$ cat config.mk
export PLATFORM = ihp-sg13g2
export DESIGN_NAME = nexthop_register_bank
export DESIGN_NICKNAME = d
export VERILOG_FILES = /design/src/rtl/nexthop_register_bank.sv
export SDC_FILE = /design/constraint.sdc
export NUM_CORES = 1
export LEC_CHECK = 0
export BUFFER_PORTS_ARGS = -buffer_cell sg13g2_buf_2
export CORE_MARGIN = 20
export CORE_UTILIZATION = 25
export DETAILED_ROUTE_END_ITERATION = 8
export GPL_ROUTABILITY_DRIVEN = 0
export PLACE_DENSITY_LB_ADDON = 0.1
export SETUP_SLACK_MARGIN = 0.05
export SLEW_MARGIN = 20
export SYNTH_ARGS = -nofsm -noshare
export SYNTH_HDL_FRONTEND = slang
export SYNTH_SLANG_ARGS = --single-unit
$ cat constraint.sdc
create_clock -name clk -period 1.6 [get_ports clk]
set_input_delay 0.24 -clock clk [delete_from_list [all_inputs] [get_ports clk]]
set_output_delay 0.24 -clock clk [all_outputs]
set_load 0.02 [all_outputs]
$ cat src/rtl/nexthop_register_bank.sv
// Per-channel next-hop register bank: one IDLE/ROUTED/LOCKED tracker per input channel
// so the arbiter sees a stable destination from header to packet tail.
module nexthop_register_bank #(
    parameter int NUM_CH    = 5,
    parameter int ADDR_W    = 3,
    parameter int NUM_DEST  = 5,
    parameter int IDLE_ADDR = 3
) (
    input  logic                     clk,
    input  logic                     reset,
    input  logic [NUM_CH-1:0]        ib_empty_i,
    input  logic [NUM_CH-1:0]        pt_almost_done_i,
    input  logic [NUM_CH-1:0]        nhr_write_i,
    input  logic [NUM_CH*ADDR_W-1:0] nhr_address_i,
    input  logic [NUM_CH-1:0]        grant_i,
    output logic [NUM_CH*ADDR_W-1:0] nhr_address_o,
    output logic [NUM_CH-1:0]        nhr_valid_o,
    output logic [NUM_CH-1:0]        nhr_locked_o,
    output logic [NUM_CH-1:0]        err_o
);

    typedef enum logic [1:0] {
        ST_IDLE   = 2'b00,
        ST_ROUTED = 2'b01,
        ST_LOCKED = 2'b10
    } ch_state_t;

    localparam logic [ADDR_W-1:0] IDLE_A     = ADDR_W'(IDLE_ADDR);
    localparam logic [31:0]       NUM_DEST_U = 32'(NUM_DEST);

    // A destination is usable only if it exists and cannot be mistaken for "no route".
    function automatic logic addr_legal(input logic [ADDR_W-1:0] a);
        logic [31:0] a_ext;
        a_ext = {{(32-ADDR_W){1'b0}}, a};
        return (a_ext < NUM_DEST_U) && (a != IDLE_A);
    endfunction

    for (genvar c = 0; c < NUM_CH; c++) begin : g_ch
        ch_state_t         state_r;
        ch_state_t         state_nx_s;
        logic [ADDR_W-1:0] addr_r;
        logic [ADDR_W-1:0] addr_nx_s;
        logic [ADDR_W-1:0] addr_in_s;
        logic              err_r;
        logic              err_nx_s;
        logic              legal_s;

        assign addr_in_s = nhr_address_i[c*ADDR_W +: ADDR_W];
        assign legal_s   = addr_legal(addr_in_s);

        // Next-state, next-address and sticky-error logic for this channel.
        always_comb begin
            state_nx_s = state_r;
            addr_nx_s  = addr_r;
            err_nx_s   = err_r;

            case (state_r)
                ST_IDLE: begin
                    addr_nx_s = IDLE_A;
                    if (pt_almost_done_i[c]) begin
                        state_nx_s = ST_IDLE;
                    end else if (nhr_write_i[c] && legal_s && !ib_empty_i[c]) begin
                        state_nx_s = ST_ROUTED;
                        addr_nx_s  = addr_in_s;
                    end else begin
                        state_nx_s = ST_IDLE;
                    end
                end
                ST_ROUTED: begin
                    if (pt_almost_done_i[c] || ib_empty_i[c]) begin
                        state_nx_s = ST_IDLE;
                        addr_nx_s  = IDLE_A;
                    end else if (grant_i[c]) begin
                        state_nx_s = ST_LOCKED;
                    end else if (nhr_write_i[c] && legal_s) begin
                        addr_nx_s = addr_in_s;
                    end else begin
                        state_nx_s = ST_ROUTED;
                    end
                end
                ST_LOCKED: begin
                    // An empty input buffer is only a wormhole stall; the route stays.
                    if (pt_almost_done_i[c]) begin
                        state_nx_s = ST_IDLE;
                        addr_nx_s  = IDLE_A;
                    end else begin
                        state_nx_s = ST_LOCKED;
                    end
                end
                default: begin
                    state_nx_s = ST_IDLE;
                    addr_nx_s  = IDLE_A;
                end
            endcase

            if (nhr_write_i[c] && !legal_s && (state_r != ST_LOCKED)) begin
                err_nx_s = 1'b1;
            end else begin
                err_nx_s = err_nx_s;
            end
        end

        // Channel state, address and error registers.
        always_ff @(posedge clk) begin
            if (reset) begin
                state_r <= ST_IDLE;
                addr_r  <= IDLE_A;
                err_r   <= 1'b0;
            end else begin
                state_r <= state_nx_s;
                addr_r  <= addr_nx_s;
                err_r   <= err_nx_s;
            end
        end

        assign nhr_address_o[c*ADDR_W +: ADDR_W] = addr_r;
        assign nhr_valid_o[c]  = (state_r != ST_IDLE);
        assign nhr_locked_o[c] = (state_r == ST_LOCKED);
        assign err_o[c]        = err_r;
    end

endmodule
==> results.cfg, run 1 <==
[drt]
dr.pass1.iters = 4
via_per_inst = 5.317
drt-total-wl_um = 7488
drc = 0
drt_iter0_markers = 126
wl_metal2_um = 3849
wire_per_inst_um = 23.04
postRouteAntennaNets = 0
vias = 1728
wl_metal4_um = 119
wl_metal3_um = 3519

[synthesis]
synthMuxAreaShare_pct = 4.967
synth_top_area_share_pct = 44.70
yosys_warnings = 1
yosys.area_share.simple_pct = 29.14
synth_comb_area_leader = simple AND/OR/NAND/NOR gates
synth_commonest_cells = a21oi_1, dfrbpq_1, inv_1
syn_area_sq_um = 3288
yosysUniqueCellTypes = 28
synth_compound_area_share_pct = 15.56
yosysSeqAreaShare_pct = 44.70
synthXorXnorAreaFrac_pct = 0
synth_ff_type = dfrbpq_1
netlist_instances = 222
yosys.area.top_type = dfrbpq_1
avgSynthCellArea_sq_um = 14.81
ys_top_cells_by_area = dfrbpq_1, a21oi_1, mux2_1
yosys_register_bits = 30

[floorplan]
dieArea_sq_um = 23920
start_util_pct = 26.25
rows = 29
fp.coreArea_sq_um = 12520
ios = 67
die-width_um = 154.7
nWellTaps = 0
die_y_um = 154.7

[power]
cellPowerDensity_nw_per_um2 = 367.8
p_sw_w = 0.0002788
intPower_w = 0.001272
p_leak_nw = 530.0
seq_power_share_pct = 64.8
p_clk_share_pct = 25.5
worst_ir_drop_vdd_uv = 3890
share_comb_of_total_power_pct = 9.7
total_power_w = 0.001551
netSwitchingFraction_pct = 17.98

[grt]
metal4_usage_pct = 0
grt_pass1_vias = 1833
antenna_found_initial = 0
track_usage_pct = 4.421
top_usage_layer = Metal2
gr-total-overflow = 0
metal2_usage_pct = 10.66
grt_pass1_wl_um = 11450
grt_max_degree = 9
grtUsagemetal3_pct = 7.394

[worst_setup_path]
rrSetupSlack_ns = 0.44
path_class = flip-flop to flip-flop
r2r-start = g_ch[4].state_r[0]
max_stage_delay_ns = 0.33
r2r_cells = 4
path_cells = inv_2 -> or3_1 -> a221oi_1 -> mux2_1
start_kind = flip-flop
regToRegEndpoint = g_ch[4].addr_r[2]
cp_top_family = compound AO/OA/AOI/OAI gates
path_max_fanout = 7
slowest_stage = a221oi_1
critPathBufInv = 1
required_ns = 1.71
arrival_ns = 1.27
end_kind = flip-flop

[flow_run]
max_cap_viol_count = 0

[min_path]
min_path_cells = 2
hold_path.class = input pin to flip-flop
min_from = pt_almost_done_i[4]
holdPathEnd = g_ch[4].state_r[1]

[finish]
n_antenna_cell = 0
drive_above_1_share_pct = 26.46
layout.nets = 362
area_delta_synth_final_pct = 28.26

[sta]
clock.fmax_mhz = 864.0
worst_clock_skew_ns = 0.003661
finalMaxSlewViolations = 0
period_share_pct = 72.34
rsz0062_at_grt = no
tns_ns = 0
slew_headroom_pct = 86.13
hold_viol = 0
period_needed_ns = 1.157
worst_slew_pin_slew_ns = 0.3479
drv_fanout = 0
setup_viol = 0

[clock_network]
insertion_delay_ns = 0.22
postCtsSetupRepairBufs = 0
cts_tree = built
clockBufferDepth = 2
clockRootBuffer = buf_4
clk_pin_slew_ns = 0.04
clock-sinks = 30
cts_buffers = 9
htree_num_levels = 3
hold_buffers = 0
ctsResizeCount = 0

[run_status]
outcome = finished clean

[placement]
port_buffers = 66
dp.final_hpwl_um = 6157
==> per-layer routing <==
metal   vias to the layer above  part of all wire [%]
Metal1                      968                     -
Metal2                      740                    51
Metal3                       20                    47
Metal4                        0                   1.6
Metal5                        -                     0
==> worst max-delay path by stage <==
stage / slack (ns) / endpoint / start / depth (start not counted)
finish: 0.44 / g_ch[4].addr_r[2] / g_ch[4].state_r[0] / 4
global route: 0.36 / g_ch[4].addr_r[0] / g_ch[4].state_r[0] / 4
CTS: 0.43 / g_ch[4].addr_r[2] / g_ch[4].state_r[0] / 4
detailed placement: 0.44 / g_ch[4].addr_r[1] / reset / 5
global placement: 0.43 / g_ch[4].addr_r[1] / reset / 5
floorplan: 0.57 / g_ch[0].addr_r[1] / g_ch[0].state_r[1] / 4
==> flip-flops by register name, summed over array words and instances, names as in the netlist <==
register and flops:
g_ch.addr_r 15, g_ch.state_r 10, g_ch.err_r 5
==> per-stage QoR <==
step	setup slack [ns]	std cells	cell area [sq um]	utilization [%]	hold WS [ns]
after floorplan	0.5745	251	3498	-	0.2595
after global placement	0.4286	314	4075	32.54	0.2758
after detailed placement	0.4377	314	4075	32.54	0.2763
after CTS	0.4316	325	4217	33.67	0.1320
after global routing	0.3619	325	4217	33.67	0.1272
final	0.4426	325	4217	33.67	0.1533
==> cell families after synthesis <==
| kind of cell | after synthesis |
|---|---|
| and+or+nand+nor | 102 |
| AOI/OAI and AO/OA | 51 |
| DFF | 30 |
| buffers and inverters | 29 |
| muxes | 9 |
| other | 1 |
==> layout by cell type, fill, tap and decap left out, drive strengths merged <==
cell / instances
a221oi: 5
or3: 9
dfrbpq: 30
or2: 11
o21ai: 8
or4: 3
nor2: 16
nand3: 5
nor3: 16
a21oi: 30
nand2: 14
mux2: 9
inv: 23
a22oi: 4
nand4: 5
buf: 80
nor2b: 10
nand3b: 1
tiehi: 30
nand2b: 5
a21o: 4
and2: 7
==> final cells by class <==
| type | count | area [sq um] |
|---|---|---|
| multi-input combinational | 162 | 1633 |
| fill | 858 | 8306 |
| sequential | 30 | 1470 |
| clock buffer | 9 | 130.6 |
| timing repair buffer | 71 | 635.0 |
| inverter | 21 | 119.8 |
| tie | 30 | 217.7 |
| clock inverter | 2 | 10.89 |
==> power groups by stage <==
stage	Clock [W]	Combinational, W	Sequential (W)
after detailed placement	0	0.000151	0.00102
after global routing	0.000462	0.000170	0.00101
final	0.000395	0.000150	0.00101
after floorplan	0	0.0000778	0.00102
after CTS	0.000424	0.000151	0.00101
after global placement	0	0.000153	0.00102
(Power assumes the default switching activity.)
==> run 2: changes to the inputs <==
--- a/config.mk
+++ b/config.mk
@@ -5,6 +5,7 @@
 export SDC_FILE = /design/constraint.sdc
 export NUM_CORES = 1
 export LEC_CHECK = 0
+export ABC_AREA = 1
 export BUFFER_PORTS_ARGS = -buffer_cell sg13g2_buf_2
 export CORE_MARGIN = 20
 export CORE_UTILIZATION = 25
==> constraint.sdc (replaced) <==
create_clock -name clk -period 0.9 [get_ports clk]
set_input_delay 0.135 -clock clk [delete_from_list [all_inputs] [get_ports clk]]
set_output_delay 0.135 -clock clk [all_outputs]
set_load 0.02 [all_outputs]
==> run 2 against run 1 <==
Effect of this change:
- sequential power grew 78%
- cell count grew 14%
- clock power grew 79%
- final area grew 8.2%
- flip-flop and latch count is the same
- wire length is essentially flat
- critical path depth is the same
- hold slack lost 0.071 ns
- utilization grew 1.1 points
- register-to-register slack lost 0.39 ns
- clock skew grew 0.0035 ns
- first-iteration DRC count shrank 60%
- highest routed layer unchanged
==> results.cfg, run 2 <==
[run_status]
outcome = finished clean

[drt]
wl_metal3_um = 3421
wl_metal4_um = 15
via_per_inst = 4.726
vias = 1758
dr.pass1.iters = 4
drc = 0
drt_iter0_markers = 50
drt-total-wl_um = 7482
postRouteAntennaNets = 0
wl_metal2_um = 4046
wire_per_inst_um = 20.11

[sta]
period_needed_ns = 0.8553
worst_clock_skew_ns = 0.007120
hold_viol = 0
worst_slew_pin_slew_ns = 0.1922
drv_fanout = 0
rsz0062_at_grt = yes
clock.fmax_mhz = 1169
slew_headroom_pct = 92.34
finalMaxSlewViolations = 0
setup_viol = 0
period_share_pct = 95.03

[floorplan]
fp.coreArea_sq_um = 13120
die-width_um = 156.3
die_y_um = 156.3
start_util_pct = 25.77
nWellTaps = 0
dieArea_sq_um = 24420
ios = 67
rows = 30

[finish]
final_common_cell = buf_2
final_area_sq_um = 4561
layout_common_cells = buf_2, nand2_1, nand2_2
fin_cells = 372
reg_top3 = g_ch.addr_r: 15 flops, g_ch.state_r: 10 flops, g_ch.err_r: 5 flops
area_delta_synth_final_pct = 34.94
largest-register = g_ch.addr_r
nFillCells = 912
drive_above_1_share_pct = 45.16
n_antenna_cell = 0
largest_register_ffs = 15
layout.nets = 409

[power]
cellPowerDensity_nw_per_um2 = 610.3
p_leak_nw = 549.5
worst_ir_drop_vdd_uv = 8747

[grt]
gr-total-overflow = 0
grt_pass1_vias = 1854
grt_max_degree = 9
grt_pass1_wl_um = 11560
track_usage_pct = 4.322
antenna_found_initial = 0

[clock_network]
htree_num_levels = 3
cts_tree = built
clockRootBuffer = buf_4
clock-sinks = 30
clk_pin_slew_ns = 0.04
insertion_delay_ns = 0.22
cts_buffers = 9
clockBufferDepth = 2
hold_buffers = 0

[worst_setup_path]
start_kind = flip-flop
regToRegEndpoint = g_ch[1].state_r[0]
rrSetupSlack_ns = 0.05
path_class = flip-flop to output pin
r2r-start = g_ch[1].state_r[1]
required_ns = 0.76
r2r_cells = 5
path_max_fanout = 3
arrival_ns = 0.72
end_kind = output pin

[placement]
port_buffers = 66
place_area_sq_um = 4166
dp.final_hpwl_um = 6161
dpl.cell_count = 348

[synthesis]
yosys_warnings = 1
yosysSeqAreaShare_pct = 43.48
yosys.area.top_type = dfrbpq_1
yosysUniqueCellTypes = 19
post-synth-top-count-cell = nand2_1
synth_ff_type = dfrbpq_1
syn_area_sq_um = 3380
synth_top_area_share_pct = 43.48
synth_commonest_cells = nand2_1, dfrbpq_1, inv_1
netlist_instances = 258
ys_top_cells_by_area = dfrbpq_1, nand2_1, nand2_2
yosys_register_bits = 30
avgSynthCellArea_sq_um = 13.10

[flow_run]
max_cap_viol_count = 0

[min_path]
hold_path.class = input pin to flip-flop
min_from = reset
min_path_cells = 2
holdPathEnd = g_ch[2].state_r[0]
==> run 2: critical path, stage by stage (launching register included) <==
cell and delay (ns):
dfrbpq_2 0.20, buf_1 0.08, inv_2 0.04, nor2_2 0.09
buf_8 0.10
==> run 2: how the worst max path moves through the flow <==
| stage | start | to | depth (start not counted) |
|---|---|---|---|
| 4_1_cts | g_ch[2].state_r[0] | g_ch[2].addr_r[2] | 9 |
| 2_1_floorplan | g_ch[1].state_r[1] | g_ch[1].addr_r[2] | 9 |
| 3_3_place_gp | nhr_address_i[2] | g_ch[0].addr_r[0] | 8 |
| 3_5_place_dp | nhr_address_i[2] | g_ch[0].addr_r[0] | 8 |
| 6_report | g_ch[1].state_r[1] | nhr_locked_o[1] | 4 |
| 5_1_grt | g_ch[1].state_r[1] | g_ch[1].addr_r[1] | 6 |
==> run 2: area by class of cell <==
| class | count | area [sq um] | area share, % |
|---|---|---|---|
| sequential | 30 | 1486 | 32.58 |
| clock buffer | 9 | 130.6 | 2.864 |
| timing repair buffer | 82 | 745.7 | 16.35 |
| tie | 30 | 217.7 | 4.773 |
| inverter | 44 | 284.9 | 6.245 |
| multi-input combinational | 175 | 1686 | 36.95 |
| clock inverter | 2 | 10.89 | 0.2387 |
==> run 2: power by group <==
group	internal, W	switching, W
clock	0.000372	0.000335
combinational	0.000120	0.000158
sequential	0.00178	0.0000138
total	0.00228	0.000507
==> run 2: per-stage QoR <==
| step | total power [W] | setup TNS, ns | hold slack, ns | utilization, % | setup WS [ns] |
|---|---|---|---|---|---|
| global route | 0.002936 | -0.08320 | 0.07072 | 34.77 | -0.02062 |
| floorplan | 0.001961 | 0 | 0.2461 | - | 0.05443 |
| global placement | 0.002081 | 0 | 0.2901 | 31.76 | 0.05503 |
| finish | 0.002784 | 0 | 0.08241 | 34.77 | 0.04470 |
| CTS | 0.002810 | 0 | 0.06484 | 32.89 | 0.05034 |
| detailed placement | 0.002081 | 0 | 0.2898 | 31.76 | 0.05540 |
==> run 2: kinds of logic (layout without fill, tap and decap cells) <==
kind of cell           Yosys count  in the layout  share of synthesized area [%]
AOI/OAI and AO/OA               22             22                          6.065
DFF                             30             30                          43.48
buffers and inverters           52            137                          9.823
and+or+nand+nor                153            153                          40.42
other                            1             30                         0.2147
==> run 2: timing repair <==
item	4_1_cts	5_1_grt
pin swaps	2	26
setup buffers	0	13
cloned	0	0
gates resized for setup	2	42
setup endpoints to repair	4	25
==> run 2: per-layer routing <==
metal | vias up | share of wire (%) | global-route usage, %
Metal4 | 0 | 0.20 | 0
Metal3 | 6 | 46 | 7.203
Metal2 | 738 | 54 | 10.46
Metal5 | - | 0 | 0
Metal1 | 1014 | - | -
==> run 3: changes to the inputs <==
--- a/config.mk
+++ b/config.mk
@@ -8,7 +8,7 @@
 export ABC_AREA = 1
 export BUFFER_PORTS_ARGS = -buffer_cell sg13g2_buf_2
 export CORE_MARGIN = 20
-export CORE_UTILIZATION = 25
+export CORE_UTILIZATION = 47
 export DETAILED_ROUTE_END_ITERATION = 8
 export GPL_ROUTABILITY_DRIVEN = 0
 export PLACE_DENSITY_LB_ADDON = 0.1
==> run 3 against run 2 <==
Effect of this change:
- power shrank 0.90%
- clock skew shrank 0.0014 ns
- final area is 2.8% lower
- die area decreased by 36%
- critical endpoint is now g_ch[0].state_r[0]
- highest routed layer unchanged
==> results.cfg, run 3 (synthesis gave the netlist of run 2 again) <==
[worst_setup_path]
cp_top_family = simple AND/OR/NAND/NOR gates
arrival_ns = 0.94
path_class = flip-flop to flip-flop
regToRegEndpoint = g_ch[0].state_r[0]
path_cells = nor3_2 -> nand3_1 -> buf_1 -> nand2b_1 -> a21oi_1
r2r_cells = 5
end_kind = flip-flop
max_stage_delay_ns = 0.19
path_max_fanout = 3
r2r-start = g_ch[0].state_r[1]
critPathBufInv = 1
rrSetupSlack_ns = 0.05
required_ns = 0.99
start_kind = flip-flop
slowest_stage = dfrbpq_2

[drt]
drt-total-wl_um = 6645
via_per_inst = 4.760
vias = 1742
postRouteAntennaNets = 0
drt_iter0_markers = 44
wire_per_inst_um = 18.16
dr.pass1.iters = 4
drc = 0

[min_path]
holdPathEnd = g_ch[2].state_r[0]
min_path_cells = 2
hold_path.class = input pin to flip-flop
min_from = reset

[sta]
slew_headroom_pct = 94.24
hold_viol = 0
period_needed_ns = 0.8501
setup_viol = 0
worst_clock_skew_ns = 0.005704
rsz0062_at_grt = yes
period_share_pct = 94.46
clock.fmax_mhz = 1176
worst_slew_pin_slew_ns = 0.1445
drv_fanout = 0
finalMaxSlewViolations = 0
tns_ns = 0
layout_setup_ws_ns = 0.04989
whs_ns = 0.1011

[clock_network]
clock-sinks = 30
clockBufferDepth = 2
clk_pin_slew_ns = 0.04
cts_tree = built
insertion_delay_ns = 0.22
hold_buffers = 0
htree_num_levels = 3
cts_buffers = 9
clockRootBuffer = buf_4

[finish]
largest-register = g_ch.addr_r
layout_common_cells = buf_2, nand2_1, nand2_2
largest_register_ffs = 15
n_antenna_cell = 0
final_common_cell = buf_2
drive_above_1_share_pct = 42.90
area_delta_synth_final_pct = 31.19
fin_util_pct = 66.13
layout.nets = 403
reg_top3 = g_ch.addr_r: 15 flops, g_ch.state_r: 10 flops, g_ch.err_r: 5 flops

[grt]
grt_pass1_vias = 1817
track_usage_pct = 5.854
gr-total-overflow = 0
metal4_usage_pct = 0
grt_max_degree = 9
metal2_usage_pct = 14.48
top_usage_layer = Metal2
grt_pass1_wl_um = 10360
grtUsagemetal3_pct = 9.538
antenna_found_initial = 0

[floorplan]
ios = 67
start_util_pct = 50.41
nWellTaps = 0
rows = 21
die-width_um = 124.8
die_y_um = 124.8
fp.coreArea_sq_um = 6706
dieArea_sq_um = 15580

[placement]
dp.final_hpwl_um = 5388
port_buffers = 66
dp_slack_ns = 0.04958

[power]
p_leak_nw = 163.3
worst_ir_drop_vdd_uv = 8721
cellPowerDensity_nw_per_um2 = 622.2

[flow_run]
max_cap_viol_count = 0

[run_status]
outcome = finished clean
[run 3: timing repair]
action | CTS | global route
cloned | 0 | 0
setup buffers | 0 | 5
gates resized for setup | 1 | 27
pin swaps | 3 | 16
setup endpoints to repair | 4 | 20
[run 3: stage by stage]
step,std cells,total power [W],area (sq um)
after detailed placement,350,0.002072,4168
after global placement,350,0.002068,4168
final,366,0.002759,4434
after CTS,361,0.002764,4313
after global routing,366,0.002862,4434
after floorplan,287,0.001961,3591
[run 3: metal layers]
layer   wire (um)  part of all wire, %  vias up
Metal1          -                    -      998
Metal2       3733                   56      730
Metal3       2846                   43       14
Metal4         65                 0.98        0
Metal5          0                    0        -
[run 3: layout make-up]
cell class / instances / area [sq um]
fillers: 378 / 2272
flip-flops and latches: 30 / 1484
clock inverters: 2 / 10.89
tie cells: 30 / 217.7
clock buffers: 9 / 130.6
inverters: 44 / 274.0
multi-input cells: 175 / 1642
repair buffers: 76 / 675.0
[run 3: where the power goes]
part	internal, W	switching (W)
registers	0.00178	0.0000122
logic	0.000116	0.000154
clock network	0.000371	0.000321
[run 3: how the worst max path moves through the flow]
stage                         end  cells past startpoint           startpoint
2_1_floorplan   g_ch[1].addr_r[2]                      9   g_ch[1].state_r[1]
3_3_place_gp    g_ch[0].addr_r[0]                      7  pt_almost_done_i[0]
3_5_place_dp    g_ch[0].addr_r[1]                      7  pt_almost_done_i[0]
4_1_cts         g_ch[2].addr_r[2]                      9   g_ch[2].state_r[1]
5_1_grt        g_ch[0].state_r[0]                      5   g_ch[0].state_r[1]
6_report       g_ch[0].state_r[0]                      5   g_ch[0].state_r[1]
[run 3: worst register-to-register path, stage by stage (launching register included)]
cell      delay [ns]
dfrbpq_2        0.19
nor3_2          0.13
nand3_1         0.16
buf_1           0.10
nand2b_1        0.09
a21oi_1         0.06
